[src/rtl/rle_decode_ctrl.sv]
// rle_decode_ctrl
//   Fetches (pixel, count) pairs from the compressed-image memory, hands each
//   non-empty pair to the RLE decoder as a single valid beat, and writes the
//   expanded pixels it returns into the frame buffer.
//
// Ports
//   clk, rst        : clock (rising edge), asynchronous active-low reset
//   start/num_pairs : frame request, accepted only when idle
//   cmem_*          : compressed-memory read port (data one cycle after cmem_rd)
//   dec_*           : decoder input beat and decoder pixel stream
//   fb_*            : frame-buffer write port (registered)
//   busy/done/error : frame status; error is the sticky overflow flag
//   pix_total       : pixels written in the current/last frame (saturating)
//
// Build option
//   RLE_CTRL_OVERFLOW_CHECK_EN : stop the frame with error once FRAME_PIXELS
//                                pixels have been written. Undefined: no
//                                limit, error stays 0 and fb_addr wraps.

module rle_decode_ctrl #(
    parameter int unsigned ADDR_W       = 10,
    parameter int unsigned FB_ADDR_W    = 10,
    parameter int unsigned FRAME_PIXELS = 1024
) (
    input  logic                 clk,
    input  logic                 rst,
    input  logic                 start,
    input  logic [ADDR_W:0]      num_pairs,
    output logic                 cmem_rd,
    output logic [ADDR_W-1:0]    cmem_addr,
    input  logic [7:0]           cmem_pixel,
    input  logic [7:0]           cmem_count,
    output logic [7:0]           dec_data,
    output logic [7:0]           dec_count,
    output logic                 dec_valid,
    input  logic [7:0]           dec_pixel,
    input  logic                 dec_valid_out,
    output logic                 fb_we,
    output logic [FB_ADDR_W-1:0] fb_addr,
    output logic [7:0]           fb_data,
    output logic                 busy,
    output logic                 done,
    output logic                 error,
    output logic [FB_ADDR_W:0]   pix_total
);

    localparam int unsigned PT_W = FB_ADDR_W + 1;
    localparam int unsigned PI_W = ADDR_W + 1;
    localparam logic [PT_W-1:0] PT_MAX      = '1;
    localparam logic [PT_W-1:0] FRAME_LIMIT = PT_W'(FRAME_PIXELS);

`ifdef RLE_CTRL_OVERFLOW_CHECK_EN
    localparam bit OVF_CHECK = 1'b1;
`else
    localparam bit OVF_CHECK = 1'b0;
`endif

    typedef enum logic [2:0] {
        S_IDLE,
        S_FETCH,
        S_RDWAIT,
        S_ISSUE,
        S_DRAIN,
        S_NEXT,
        S_DONE
    } state_t;

    state_t                state_q, state_d;
    logic [PI_W-1:0]       pair_idx_q, pair_idx_d;
    logic [PI_W-1:0]       num_pairs_q, num_pairs_d;
    logic [7:0]            cur_pix_q, cur_pix_d;
    logic [7:0]            cur_cnt_q, cur_cnt_d;
    logic [7:0]            run_ctr_q, run_ctr_d;
    logic [FB_ADDR_W-1:0]  wr_ptr_q, wr_ptr_d;
    logic                  cmem_rd_q, cmem_rd_d;
    logic [ADDR_W-1:0]     cmem_addr_q, cmem_addr_d;
    logic                  dec_valid_q, dec_valid_d;
    logic                  fb_we_q, fb_we_d;
    logic [FB_ADDR_W-1:0]  fb_addr_q, fb_addr_d;
    logic [7:0]            fb_data_q, fb_data_d;
    logic                  busy_q, busy_d;
    logic                  done_q, done_d;
    logic                  error_q, error_d;
    logic [PT_W-1:0]       pix_total_q, pix_total_d;
    logic                  ovf_c;

    // Frame already full; only reachable when the overflow check is built in
    assign ovf_c = OVF_CHECK && (pix_total_q == FRAME_LIMIT);

    // Next-state and registered-output logic
    always_comb begin
        state_d     = state_q;
        pair_idx_d  = pair_idx_q;
        num_pairs_d = num_pairs_q;
        cur_pix_d   = cur_pix_q;
        cur_cnt_d   = cur_cnt_q;
        run_ctr_d   = run_ctr_q;
        wr_ptr_d    = wr_ptr_q;
        cmem_addr_d = cmem_addr_q;
        fb_addr_d   = fb_addr_q;
        fb_data_d   = fb_data_q;
        error_d     = error_q;
        pix_total_d = pix_total_q;
        fb_we_d     = 1'b0;
        // done trails the DONE state by one cycle, landing as busy drops
        done_d      = (state_q == S_DONE);

        unique case (state_q)
            S_IDLE: begin
                if (start) begin
                    pair_idx_d  = '0;
                    num_pairs_d = num_pairs;
                    wr_ptr_d    = '0;
                    fb_addr_d   = '0;
                    pix_total_d = '0;
                    error_d     = 1'b0;
                    state_d     = (num_pairs == '0) ? S_DONE : S_FETCH;
                end
            end
            S_FETCH: begin
                state_d = S_RDWAIT;
            end
            S_RDWAIT: begin
                cur_pix_d = cmem_pixel;
                cur_cnt_d = cmem_count;
                // Zero-length runs never reach the decoder
                state_d   = (cmem_count == 8'd0) ? S_NEXT : S_ISSUE;
            end
            S_ISSUE: begin
                run_ctr_d = 8'd0;
                state_d   = S_DRAIN;
            end
            S_DRAIN: begin
                if (dec_valid_out) begin
                    if (ovf_c) begin
                        error_d = 1'b1;
                        state_d = S_DONE;
                    end else begin
                        fb_we_d     = 1'b1;
                        fb_data_d   = dec_pixel;
                        fb_addr_d   = wr_ptr_q;
                        wr_ptr_d    = wr_ptr_q + FB_ADDR_W'(1);
                        pix_total_d = (pix_total_q == PT_MAX) ? pix_total_q
                                                              : pix_total_q + PT_W'(1);
                        run_ctr_d   = run_ctr_q + 8'd1;
                        if ((run_ctr_q + 8'd1) == cur_cnt_q) begin
                            state_d = S_NEXT;
                        end
                    end
                end
            end
            S_NEXT: begin
                pair_idx_d = pair_idx_q + PI_W'(1);
                state_d    = (pair_idx_d == num_pairs_q) ? S_DONE : S_FETCH;
            end
            S_DONE: begin
                state_d = S_IDLE;
            end
            default: begin
                state_d = S_IDLE;
            end
        endcase

        // Strobes decoded from the state being entered so they align with it
        cmem_rd_d   = (state_d == S_FETCH);
        dec_valid_d = (state_d == S_ISSUE);
        busy_d      = (state_d != S_IDLE);
        if (state_d == S_FETCH) begin
            cmem_addr_d = ADDR_W'(pair_idx_d);
        end
    end

    // State and output registers
    always_ff @(posedge clk or negedge rst) begin
        if (!rst) begin
            state_q     <= S_IDLE;
            pair_idx_q  <= '0;
            num_pairs_q <= '0;
            cur_pix_q   <= '0;
            cur_cnt_q   <= '0;
            run_ctr_q   <= '0;
            wr_ptr_q    <= '0;
            cmem_rd_q   <= 1'b0;
            cmem_addr_q <= '0;
            dec_valid_q <= 1'b0;
            fb_we_q     <= 1'b0;
            fb_addr_q   <= '0;
            fb_data_q   <= '0;
            busy_q      <= 1'b0;
            done_q      <= 1'b0;
            error_q     <= 1'b0;
            pix_total_q <= '0;
        end else begin
            state_q     <= state_d;
            pair_idx_q  <= pair_idx_d;
            num_pairs_q <= num_pairs_d;
            cur_pix_q   <= cur_pix_d;
            cur_cnt_q   <= cur_cnt_d;
            run_ctr_q   <= run_ctr_d;
            wr_ptr_q    <= wr_ptr_d;
            cmem_rd_q   <= cmem_rd_d;
            cmem_addr_q <= cmem_addr_d;
            dec_valid_q <= dec_valid_d;
            fb_we_q     <= fb_we_d;
            fb_addr_q   <= fb_addr_d;
            fb_data_q   <= fb_data_d;
            busy_q      <= busy_d;
            done_q      <= done_d;
            error_q     <= error_d;
            pix_total_q <= pix_total_d;
        end
    end

    assign cmem_rd   = cmem_rd_q;
    assign cmem_addr = cmem_addr_q;
    // Latched pair doubles as the decoder payload; qualified by dec_valid
    assign dec_data  = cur_pix_q;
    assign dec_count = cur_cnt_q;
    assign dec_valid = dec_valid_q;
    assign fb_we     = fb_we_q;
    assign fb_addr   = fb_addr_q;
    assign fb_data   = fb_data_q;
    assign busy      = busy_q;
    assign done      = done_q;
    assign error     = error_q;
    assign pix_total = pix_total_q;

endmodule

[config.mk]
export PLATFORM = ihp-sg13g2
export DESIGN_NAME = rle_decode_ctrl
export DESIGN_NICKNAME = d
export VERILOG_FILES = /design/src/rtl/rle_decode_ctrl.sv
export SDC_FILE = /design/constraint.sdc
export NUM_CORES = 1
export LEC_CHECK = 0
export BUFFER_PORTS_ARGS = -buffer_cell sg13g2_buf_2
export CAP_MARGIN = 40
export CORE_AREA = 35 35 144 190
export DETAILED_ROUTE_END_ITERATION = 8
export DIE_AREA = 0 0 179 225
export GPL_TIMING_DRIVEN = 0
export PLACE_DENSITY = 0.91
export SYNTH_ARGS = -nofsm -noshare
export SYNTH_HDL_FRONTEND = slang
export SYNTH_SLANG_ARGS = --single-unit
[constraint.sdc]
create_clock -name clk -period 2 [get_ports clk]
set_clock_uncertainty 0.05 [all_clocks]
set_input_delay 0.1 -clock clk [delete_from_list [all_inputs] [get_ports clk]]
set_output_delay 0.1 -clock clk [all_outputs]
set_load 0.1 [all_outputs]
# Word level (Yosys, flattened, before mapping)
# Cells that the tools add are included.
totals:
  reg_bits: 103
  wordCells: 70
  in_bits: 39
  output_inout_bits: 61
classes:
  reduce_logical: 13
  eq_ne: 14
  mux: 22
  n_addsub: 4
op_table:
  columns: ["cell", "count"]
  rows:
  - ["11-bit two-way mux", 4]
  - ["11-bit case mux with 2 select lines", 2]
  - ["10-bit case mux with 2 select lines", 2]
  - ["10-bit two-way mux", 3]
  - ["11-bit by 1-bit adder with 11-bit output (second input constant)", 2]
  - ["3-bit two-way mux", 6]
  - ["3-bit case mux with 6 select lines", 1]
  - ["8-bit case mux with 2 select lines", 1]
  - ["11-bit == test", 1]
  - ["11-bit == test (second input constant)", 1]
  - ["11-bit logical NOT", 1]
  - ["10-bit by 1-bit adder with 10-bit output (second input constant)", 1]
  - ["3-bit by 2-bit == test with 1-bit output (second input constant)", 3]
  - ["3-bit == test (second input constant)", 3]
  - ["8-bit by 1-bit adder with 8-bit output (second input constant)", 1]
  - ["8-bit == test", 1]
  - ["8-bit logical NOT", 1]
  - ["8-bit two-way mux", 1]
  - ["2-bit AND reduction", 4]
  - ["3-bit by 1-bit == test with 1-bit output (second input constant)", 2]
  - ["2-bit inequality test (second input constant)", 3]
  - ["2-bit nonzero test", 3]
  - ["4-bit AND reduction", 1]
  - ["3-bit logical NOT", 1]
  - ["3 further kinds", 4]

# Depth between registers and ports, before layout
# Gate-level depths: netlist (run 1).
depth:
  word_depth: 6
  ltp_mapped: 12
  ltp_nobuf: 8

# Worst setup path after synthesis (run 1)
# OpenSTA, ideal clock, no wires.
synth_path:
  path_type: "register -> register"
  from: "reg pair_idx_q[1]"
  to: "reg cmem_addr_q[1] (netlist: cmem_addr[1])"
  period_less_slack_ns: 1.736
  stages_incl_launch_ff: 13
  arrival_time_ns: 1.566
  t_required_ns: 1.830
  slack_ns: 0.264
  n_path_buf: 5
  path_cell_list: "dfrbpq_1 -> buf_8 -> and3_2 -> buf_8 -> and4_1 -> buf_8 -> and3_1 -> buf_8 -> mux2_2 -> nand4_1 -> a21o_1 -> buf_8 -> mux2_1"
synth_between:
  elab_chain_len: 5
  word_cells_on_any_way: 7
  classes_between: "1 x add/sub; 2 x eq/ne; 4 x mux"
synth_lines:
  columns: ["element", "line", "rtl"]
  rows:
  - ["from (decl)", "69", "logic [PI_W-1:0] pair_idx_q, pair_idx_d;"]
  - ["from (signal assigned)", "195", "pair_idx_q <= pair_idx_d;"]
  - ["11-bit by 1-bit adder with 11-bit output", "153", "pair_idx_d = pair_idx_q + PI_W'(1);"]
  - ["11-bit == test", "154", "state_d = (pair_idx_d == num_pairs_q) ? S_DONE : S_FETCH;"]
  - ["3-bit two-way mux", "154", null]
  - ["3-bit case mux with 6 select lines", "108", "unique case (state_q)"]
  - ["3-bit by 1-bit == test with 1-bit output", null, null]
  - ["named net cmem_rd_d", "75", "logic cmem_rd_q, cmem_rd_d;"]
  - ["to (signal assigned)", "202", "cmem_addr_q <= cmem_addr_d;"]
  - ["to (decl)", "76", "logic [ADDR_W-1:0] cmem_addr_q, cmem_addr_d;"]
# The timed path passes the listed nets, and every way through them passes these cells. The select of a mux whose other input is x is not followed.
# A chain may end at the register's enable or synchronous reset.

# Final worst setup path (run 1)
layout_path:
  from: "reg pair_idx_q[0]"
  to: "reg cmem_addr_q[4] (netlist: cmem_addr[4])"
# Same word-level chain as after synthesis.

==> metrics.cfg, run 1 <==
[run_status]
status=finished, violations left
violations=max-fanout violations

[routing]
vias_per_cell=6.21
wl_metal2_um=11600
wirelength_um=20400
firstDrtPassIters=5
wl_per_cell_um=29.9
metal4WireLength_um=1040
vias=4228
metal3_length_um=7700
final_antenna_net_count=0
drc=0
drt_iter0_drc=246

[grt]
grt_usage_pct=6.79
grt_max_degree=17
antenna_found_initial=0
grt_pass1_wl_um=30300
grt_pass1_vias=4189
gr-total-overflow=0

[synthesis]
synth_comb_area_leader=simple AND/OR/NAND/NOR gates
yosysSeqAreaShare_pct=55.5
syn_nets=519
synth_top_area_share_pct=55.5
synthCells=480
synth_area_per_cell_um2=19.0
synth-xor-area-share_pct=4.95
synthTopCellsByArea=dfrbpq_1 55%, mux2_1 9.8%, o21ai_1 3.8%
synth_top_area_cell=dfrbpq_1
synth_compound_area_share_pct=8.71
yosysUniqueCellTypes=32
synth_flop_cell=dfrbpq_1
synth_warnings=1
synthMuxAreaShare_pct=9.99
ys_ff_latch=103
synth-simple-area-share_pct=15.5
netlist_area_um2=9100

[hold_path]
hp-class=input pin to flop
holdPathEnd=run_ctr_q[1]$_DFFE_PN0P_
whs_path_depth=4
min-delay-start=dec_valid_out

[finish]
antennaDiodeCount=0
fin_nets=713
stdcell_area_um2=11700
n_fill_cell=695
area_delta_synth_final_pct=28.5
drive_gt1_share_pct=20.1

[timing]
finalSetupViolCount=0
drv_slew=0
tightest_slew_ps=399
drv_fanout=1
maxSlewHeadroom_pct=84.1
timing.fmax_ghz=0.513
period_needed_ps=1950
finalCritPeriodShare_pct=97.5
hold_viol=0
setup_tns_ps=0

[critical_path]
rr_worst_depth=13
cp_max_fo=8
critPathRequiredTime_ps=2130
critPathTopFamily=simple AND/OR/NAND/NOR gates
crit_buf_inv=6
slowest_delay_ps=190
end_kind=flop
r2r_start=pair_idx_q[0]$_DFF_PN0_
cp_slowest_cell=dfrbpq_1
start_kind=flop
cp_common_cell=buf_8
cp.arrival_ps=2080
reg2reg_slack_ps=50
cp_cell_sequence=buf_8, and3_2, buf_8, buf_8, and4_1, buf_8, and3_1, mux2_2, nand4_1, a21o_1, buf_8, buf_8, mux2_1
critical_path_class=flop to flop
regToRegEndpoint=cmem_addr[4]$_DFFE_PN0P_

[floorplanning]
ios=100
die_y_um=225
die_area_um2=40300
tapCellCount=0
dieWidth_um=179
fp.coreArea_um2=16500
initial_core_util_pct=55.2
fp-row-count=40

[place]
place.gp.congestion=0.547
hpwl_um=15700
port_buffers=98
postPlaceCellArea_um2=10200

[clocking]
root_buffer=buf_8
cts_sinks=103
cts.path.max_buffers=2
clkTransAtPathRegs_ps=30
cts_tree=done
cts_made_buffers=17
htreeDepth=4
insertion_delay_ps=300

[power]
power.total_mw=8.46
p_per_area_nw_per_um2=724
leakage_nw=398
peakVddDrop_uv=9050

[job]
maxCapViolCount=0

## power by group
group          switching [mW]  internal (mW)
logic                    1.95          0.974
registers               0.233           3.50
clock network           0.591           1.21
## routing by layer
metal / part of all wire, % / GRT usage (%)
Metal5: 0 / 0
Metal3: 38 / 9.04
Metal2: 57 / 18.6
Metal4: 5.1 / 0.486
## worst max-delay path by stage
stage / cells after the start / to / startpoint
after CTS: 14 / cmem_addr[2]$_DFFE_PN0P_ / pair_idx_q[1]$_DFF_PN0_
after detailed placement: 14 / cmem_addr[2]$_DFFE_PN0P_ / pair_idx_q[0]$_DFF_PN0_
after global placement: 12 / cmem_addr[7]$_DFFE_PN0P_ / pair_idx_q[1]$_DFF_PN0_
after floorplan: 12 / cmem_addr[1]$_DFFE_PN0P_ / pair_idx_q[1]$_DFF_PN0_
final: 13 / cmem_addr[4]$_DFFE_PN0P_ / pair_idx_q[0]$_DFF_PN0_
after global routing: 13 / cmem_addr[2]$_DFFE_PN0P_ / pair_idx_q[1]$_DFF_PN0_
## tightest hold or removal path: cells and delay by family
family | cells | cell delay (ps)
simple gates | 2 | 110
buf+inv | 1 | 60
compound gates | 1 | 100
## registers in the layout, indices dropped and copies added, names as in the netlist, 10 cells and up
name         count
num_pairs_q     11
pair_idx_q      11
pix_total       11
cmem_addr       10
fb_addr         10
wr_ptr_q        10
## synthesized netlist by cell type (11+ instances only)
library cell / n
dfrbpq_1: 103
xor2_1: 20
nand2_1: 26
buf_1: 26
a22oi_1: 14
a21oi_1: 27
inv_1: 19
xnor2_1: 11
mux2_1: 49
nor2_1: 40
nand3_1: 20
o21ai_1: 38
## repair_timing
item                                   in CTS  in global routing
setup endpoints to repair                  10                 22
pin swaps                                   2                  0
hold buffers                               35                  0
gates resized for setup                     6                  5
endpoints found under the hold margin      35                  0
setup buffers                               5                  4
## metrics by stage
step           hold slack, ps  util [%]  worst slack (ps)  instances
5_1_grt                  82.4      71.0             -2.97        681
3_3_place_gp              223      60.6              99.7        578
3_5_place_dp              229      62.2              -315        613
4_1_cts                  57.1      70.9              26.1        679
2_1_floorplan             146         -               264        480
6_report                 67.7      71.0              49.5        681
## final cells by class
cell class / count / area [um2] / share of cell area, %
Buffer: 35 / 345 / 2.95
Clock buffer: 17 / 749 / 6.41
Clock inverter: 9 / 49.0 / 0.419
Inverter: 20 / 111 / 0.946
Multi-Input combinational cell: 319 / 3560 / 30.4
Sequential cell: 103 / 5050 / 43.2
Tie cell: 1 / 7.26 / 0.0621
Timing Repair Buffer: 177 / 1830 / 15.6
## cells in the final DEF (no fill, tap or decap), types with 6 or more instances in the layout
cell	count
buf_2	106
nand3_1	20
dfrbpq_1	101
nor2_1	40
inv_1	28
o21ai_1	38
nor3_1	8
a21oi_1	27
xnor2_1	11
mux2_1	49
nand4_1	6
nor2b_1	10
nand2_1	26
and3_1	7
nor4_1	7
buf_8	8
xor2_1	20
buf_1	63
dlygate4sd3_1	35
buf_16	16
nand3b_1	10
and2_1	7
a22oi_1	14
## cell families (layout without fill, tap and decap cells)
| kind of cell | count (synthesis) | in the layout |
|---|---|---|
| AO/OA/AOI/OAI | 83 | 83 |
| XOR/XNOR | 31 | 31 |
| buffers and inverters | 57 | 258 |
| flip-flops | 103 | 103 |
| multiplexers | 50 | 50 |
| other | 1 | 1 |
| AND/OR/NAND/NOR | 155 | 155 |
Power figures use the tool's default switching activity.
==> run 2, diff against run 1 <==
--- a/config.mk
+++ b/config.mk
@@ -9,7 +9,8 @@
 export CAP_MARGIN = 40
-export CORE_AREA = 35 35 144 190
+export CORE_AREA = 35 35 143 189
+export CTS_BUF_LIST = sg13g2_buf_4
 export DETAILED_ROUTE_END_ITERATION = 8
-export DIE_AREA = 0 0 179 225
+export DIE_AREA = 0 0 178 224
 export GPL_TIMING_DRIVEN = 0
-export PLACE_DENSITY = 0.91
+export PLACE_DENSITY = 0.92
 export SYNTH_ARGS = -nofsm -noshare
==> constraint.sdc (replaced) <==
create_clock -name clk -period 2 [get_ports clk]
set_clock_uncertainty 0.05 [all_clocks]
set_input_delay 0.2 -clock clk [delete_from_list [all_inputs] [get_ports clk]]
set_output_delay 0.2 -clock clk [all_outputs]
set_load 0.1 [all_outputs]
==> run 2 against run 1 <==
  * The run still ends with max-fanout violations unresolved
  * Register-to-register slack better by 20 ps
  * Critical path type unchanged
  * Via count is 2.9% lower
  * Largest power group unchanged
  * Final area is 8.0% lower
  * Fmax is 1.3% higher
  * Final cell count is 4.1% lower
  * Clock-buffer cell count stayed put
  * Sequential power hardly changed
  * Sequential cell count stayed put
  * Wire length is 2.3% lower
  * Critical path depth is 1 lower
  * Die area is 1.0% lower
==> metrics.cfg, run 2 (synthesis gave the netlist of run 1 again) <==
[timing]
drv_slew=0
finalCritPeriodShare_pct=96.3
hold_slack_ps=37.4
timing.fmax_ghz=0.519
hold_viol=0
tightest_slew_ps=354
drv_fanout=1
maxSlewHeadroom_pct=85.9
finalSetupViolCount=0
period_needed_ps=1930

[critical_path]
crit_buf_inv=5
cp.arrival_ps=2060
cp_common_cell=buf_8
cp_max_fo=8
rr_worst_depth=12
regToRegEndpoint=cmem_addr[1]$_DFFE_PN0P_
critPathRequiredTime_ps=2130
crit_cells=12
crit_path_start=pair_idx_q[2]$_DFF_PN0_
critPathTopFamily=simple AND/OR/NAND/NOR gates
cp_slowest_cell=dfrbpq_1
end_kind=flop
critical_path_class=flop to flop
slowest_delay_ps=240
reg2reg_slack_ps=70
cp_cell_sequence=and3_2, buf_8, buf_8, and4_1, buf_8, and3_1, buf_8, mux2_2, nand4_1, a21o_2, buf_8, mux2_1
start_kind=flop
crit_end=cmem_addr[1]$_DFFE_PN0P_
r2r_start=pair_idx_q[2]$_DFF_PN0_

[grt]
grt_pass1_vias=4124
grt_usage_pct=6.58
grt_pass1_wl_um=29500
antenna_found_initial=0
gr-total-overflow=0
grt_max_degree=17

[floorplanning]
fp.coreArea_um2=16300
die_y_um=224
ios=100
tapCellCount=0
fp-row-count=40
initial_core_util_pct=56.0
die_area_um2=39900
dieWidth_um=178

[job]
maxCapViolCount=0

[place]
place.gp.congestion=0.539
postPlaceCellArea_um2=10200
port_buffers=98
placed_cells=614
hpwl_um=16100

[finish]
antennaDiodeCount=0
area_delta_synth_final_pct=18.2
stdcell_count=653
most-common-layout-cells=106 x buf_2, 101 x dfrbpq_1, 61 x buf_1
drive_gt1_share_pct=21.3
n_fill_cell=743
fin_nets=685
stdcell_area_um2=10800
layout_commonest_cell=buf_2

[power]
peakVddDrop_uv=11300
p_int_mw=4.73
clkPwrFrac_pct=10.3
switchingPower_mw=2.59
comb_power_share_pct=38.9
p_seq_share_pct=50.8
power.total_mw=7.32
p_sw_share_pct=35.3
leakage_nw=420
p_per_area_nw_per_um2=681

[clocking]
htreeDepth=4
root_buffer=buf_4
cts_tree=done
insertion_delay_ps=300
cts.path.max_buffers=2
clkTransAtPathRegs_ps=50
cts_sinks=103
cts_made_buffers=17

[routing]
vias_per_cell=6.28
drt_iter0_drc=176
wirelength_um=19900
firstDrtPassIters=4
wl_per_cell_um=30.5
vias=4104
drc=0
final_antenna_net_count=0

[hold_path]
hp-class=input pin to flop

[run_status]
violations=max-fanout violations
status=finished, violations left

==> run 2: cell count changes in the layout (fill, tap and decap cells not counted), sizes merged <==
cell         change
dlygate4sd3     -26
buf              -2
==> run 2: worst min-delay path by stage <==
stage / start / end / slack (ps) / depth (start not counted)
floorplan: run_ctr_q[7]$_DFFE_PN0P_ / run_ctr_q[7]$_DFFE_PN0P_ / 230 / 1
global placement: fb_addr[4]$_DFFE_PN0P_ / fb_addr[4]$_DFFE_PN0P_ / 240 / 2
detailed placement: fb_addr[6]$_DFFE_PN0P_ / fb_addr[6]$_DFFE_PN0P_ / 240 / 2
CTS: cmem_pixel[7] / dec_data[7]$_DFFE_PN0P_ / 20 / 2
global route: num_pairs[10] / num_pairs_q[10]$_DFFE_PN0P_ / 0.7 / 2
finish: cmem_pixel[7] / dec_data[7]$_DFFE_PN0P_ / 40 / 2
==> run 2: cell type report <==
type / instances / area [um2] / share of cell area, %
Buffer: 36 / 352 / 3.27
Sequential cell: 103 / 5050 / 46.9
Clock inverter: 9 / 49.0 / 0.455
Timing Repair Buffer: 148 / 1380 / 12.8
Inverter: 20 / 111 / 1.03
Tie cell: 1 / 7.26 / 0.0675
Multi-Input combinational cell: 319 / 3560 / 33.1
Clock buffer: 17 / 247 / 2.29
==> run 2: timing repair <==
item	in CTS	in global routing
endpoints found under the hold margin	1	8
setup endpoints to repair	18	24
pin swaps	2	0
resized for setup	9	4
setup buffers	3	2
hold buffers	1	8
==> run 2: power groups by stage <==
stage               logic, mW  clock network (mW)  registers [mW]
floorplan                1.08                   0            4.80
global placement         2.68                   0            3.74
detailed placement       2.83                   0            3.75
CTS                      2.86               0.775            3.72
global route             3.00               0.846            3.76
finish                   2.85               0.758            3.72
==> run 2: stage by stage <==
stage | setup WS, ps | setup TNS, ps | util, %
after global routing | -9.50 | -9.50 | 66.2
final | 73.7 | 0 | 66.2
after CTS | 25.7 | 0 | 65.4
after global placement | 96.4 | 0 | 61.4
after detailed placement | -341 | -2700 | 63.0
after floorplan | 264 | 0 | -
==> run 2: routing by layer <==
metal	global-route usage [%]	wire, um	vias to the layer above	part of all wire (%)
Metal5	0	2	-	0.010
Metal4	0.163	864	2	4.3
Metal3	9.36	7650	124	38
Metal2	17.6	11400	1909	57
Metal1	-	-	2069	-
==> run 3, diff against run 2 <==
ABC_AREA = 1   (was not set)
CORE_AREA = 35 35 142 187   (was 35 35 143 189)
DIE_AREA = 0 0 177 222   (was 0 0 178 224)
PLACE_DENSITY = 0.93   (was 0.92)
==> run 3 against run 2 <==
  * The run still ends with max-fanout violations unresolved
  * Global-route usage fell by 0.16 points
  * Non-clock buffer count fell by 4
  * Wire length fell by 3.9%
==> metrics.cfg, run 3 <==
[routing]
wirelength_um=19100
wl_metal2_um=11200
metal3_length_um=7150
firstDrtPassIters=4
drt_iter0_drc=259
drc=0
wl_per_cell_um=27.5
vias_per_cell=5.82
final_antenna_net_count=0
vias=4054
metal4WireLength_um=809

[clocking]
root_buffer=buf_4
htreeDepth=4
insertion_delay_ps=300
cts_sinks=103
clkTransAtPathRegs_ps=50
cts_tree=done
cts.path.max_buffers=2
cts_made_buffers=17

[run_status]
status=finished, violations left
violations=max-fanout violations

[floorplanning]
initial_core_util_pct=56.5
dieWidth_um=177
ios=100
tapCellCount=0
fp.coreArea_um2=15700
die_area_um2=39300
fp-row-count=39
die_y_um=222

[timing]
tightest_slew_ps=249
grt_setup_unrepaired=yes
hold_slack_ps=41.2
setup_tns_ps=0
finalSetupViolCount=0
hold_viol=0
maxSlewHeadroom_pct=90.1
period_needed_ps=1900
finalCritPeriodShare_pct=95.0
timing.fmax_ghz=0.526
drv_fanout=1
drv_slew=0

[power]
p_int_mw=5.06
comb_power_share_pct=43.0
p_per_area_nw_per_um2=756
clkPwrFrac_pct=9.4
power.total_mw=8.11
leakage_nw=381
p_seq_share_pct=47.5
p_sw_share_pct=37.7
peakVddDrop_uv=11000
switchingPower_mw=3.05

[finish]
area_delta_synth_final_pct=20.8
most-common-layout-cells=102 x buf_2, 99 x dfrbpq_1, 72 x inv_1
antennaDiodeCount=0
drive_gt1_share_pct=28.4
layout_commonest_cell=buf_2
fin_nets=729
stdcell_area_um2=10700
stdcell_count=697

[critical_path]
critical_path_class=flop to flop
critPathRequiredTime_ps=2130
reg2reg_slack_ps=100
cp.arrival_ps=2030
end_kind=flop
cp_max_fo=8
start_kind=flop

[grt]
gr-total-overflow=0
antenna_found_initial=0
grt_max_degree=17
grt_usage_pct=6.42
grt_pass1_vias=3945
grt_pass1_wl_um=28100

[synthesis]
synth_area_per_cell_um2=17.4
syn_nets=549
yosysSeqAreaShare_pct=56.8
synthCells=510
yosysUniqueCellTypes=34
synth_top_area_share_pct=56.8
synth.most_common_cell=dfrbpq_1
ys_ff_latch=103
synth_top_area_cell=dfrbpq_1
netlist_area_um2=8880
synthTopCellsByArea=dfrbpq_1 57%, nand2_1 6.0%, mux2_1 4.7%
synth_commonest_cells=103 x dfrbpq_1, 74 x nand2_1, 63 x inv_1
synth_flop_cell=dfrbpq_1
synth_warnings=1

[job]
maxCapViolCount=0

[place]
postPlaceCellArea_um2=10000
place.gp.congestion=0.536
placed_cells=642
port_buffers=98
hpwl_um=15300

[hold_path]
hp-class=input pin to flop

run 3: changes by cell type after synthesis, sizes merged, moves of 5 or more:
cell	delta
nand2	+57
inv	+47
mux2	-27
nor3	+23
buf	-18
a21oi	-13
a22oi	-13
xor2	-12
nand3b	-10
nor2	+8
and2	-5
and3	-5
nand2b	+5
run 3: path summary, 6_finish.rpt:
path,startpoint,to,cells past startpoint
hold reg to reg,state_q[0]$_DFF_PN0_,done$_DFF_PN0_,1
max in group asynchronous,rst,wr_ptr_q[9]$_DFFE_PN0P_,5
setup reg to reg,pair_idx_q[0]$_DFF_PN0_,cmem_addr[3]$_DFFE_PN0P_,18
hold / removal,num_pairs[2],num_pairs_q[2]$_DFFE_PN0P_,3
min in group asynchronous,rst,pair_idx_q[9]$_DFF_PN0_,3
setup / recovery,pair_idx_q[0]$_DFF_PN0_,cmem_addr[3]$_DFFE_PN0P_,18
run 3: critical path, cell delays in order (launching register included):
cell and delay [ps]:
dfrbpq_2 210, buf_16 80, nand2_2 50, nor3_2 110, nand3_1 160, nor2b_2 110, nand3_1 100, buf_4 100
nand2_2 40, nand3_1 100, nand2_2 50, nor2b_2 110, nand3_1 100, nand3_1 70, buf_4 110, buf_8 80
buf_16 70, nor3_2 40, nor2_2 60
run 3: per-stage QoR:
| step | worst slack [ps] | util, % |
|---|---|---|
| floorplan | 43.8 | - |
| global placement | 92.9 | 62.2 |
| detailed placement | -184 | 63.8 |
| CTS | 2.05 | 66.4 |
| global route | -102 | 68.3 |
| finish | 99.3 | 68.3 |
run 3: power by group through the flow:
| stage | registers, mW | clock network [mW] | logic (mW) |
|---|---|---|---|
| global route | 3.90 | 0.847 | 3.71 |
| global placement | 3.87 | 0 | 3.11 |
| CTS | 3.85 | 0.776 | 3.32 |
| floorplan | 5.21 | 0 | 1.15 |
| finish | 3.86 | 0.765 | 3.49 |
| detailed placement | 3.89 | 0 | 3.25 |
run 3: routing by layer:
metal,part of all wire [%],global-route usage (%)
Metal2,58,17.9
Metal3,37,8.72
Metal4,4.2,0.0902
Metal5,0,0
run 3: cell type report:
| cell class | count | area [um2] |
|---|---|---|
| sequential | 103 | 5050 |
| buffer | 18 | 236 |
| timing repair buffer | 162 | 1450 |
| fill | 730 | 4980 |
| multi-input combinational | 320 | 3310 |
| clock buffer | 17 | 247 |
| clock inverter | 9 | 49.0 |
| inverter | 67 | 376 |
| tie | 1 | 7.26 |
run 3: cells by family after synthesis:
logic type | share of synthesized area (%)
AO/OA/AOI/OAI | 6.11
AND/OR/NAND/NOR | 21.8
XOR/XNOR | 3.60
flip-flops | 56.8
multiplexers | 4.70
buffers and inverters | 6.95
other | 0.0817
run 3: timing repair:
item	4_1_cts	5_1_grt
hold buffers	0	0
setup endpoints to repair	12	23
cloned	0	0
setup buffers	8	23
pin swaps	3	19
gates resized for setup	10	26
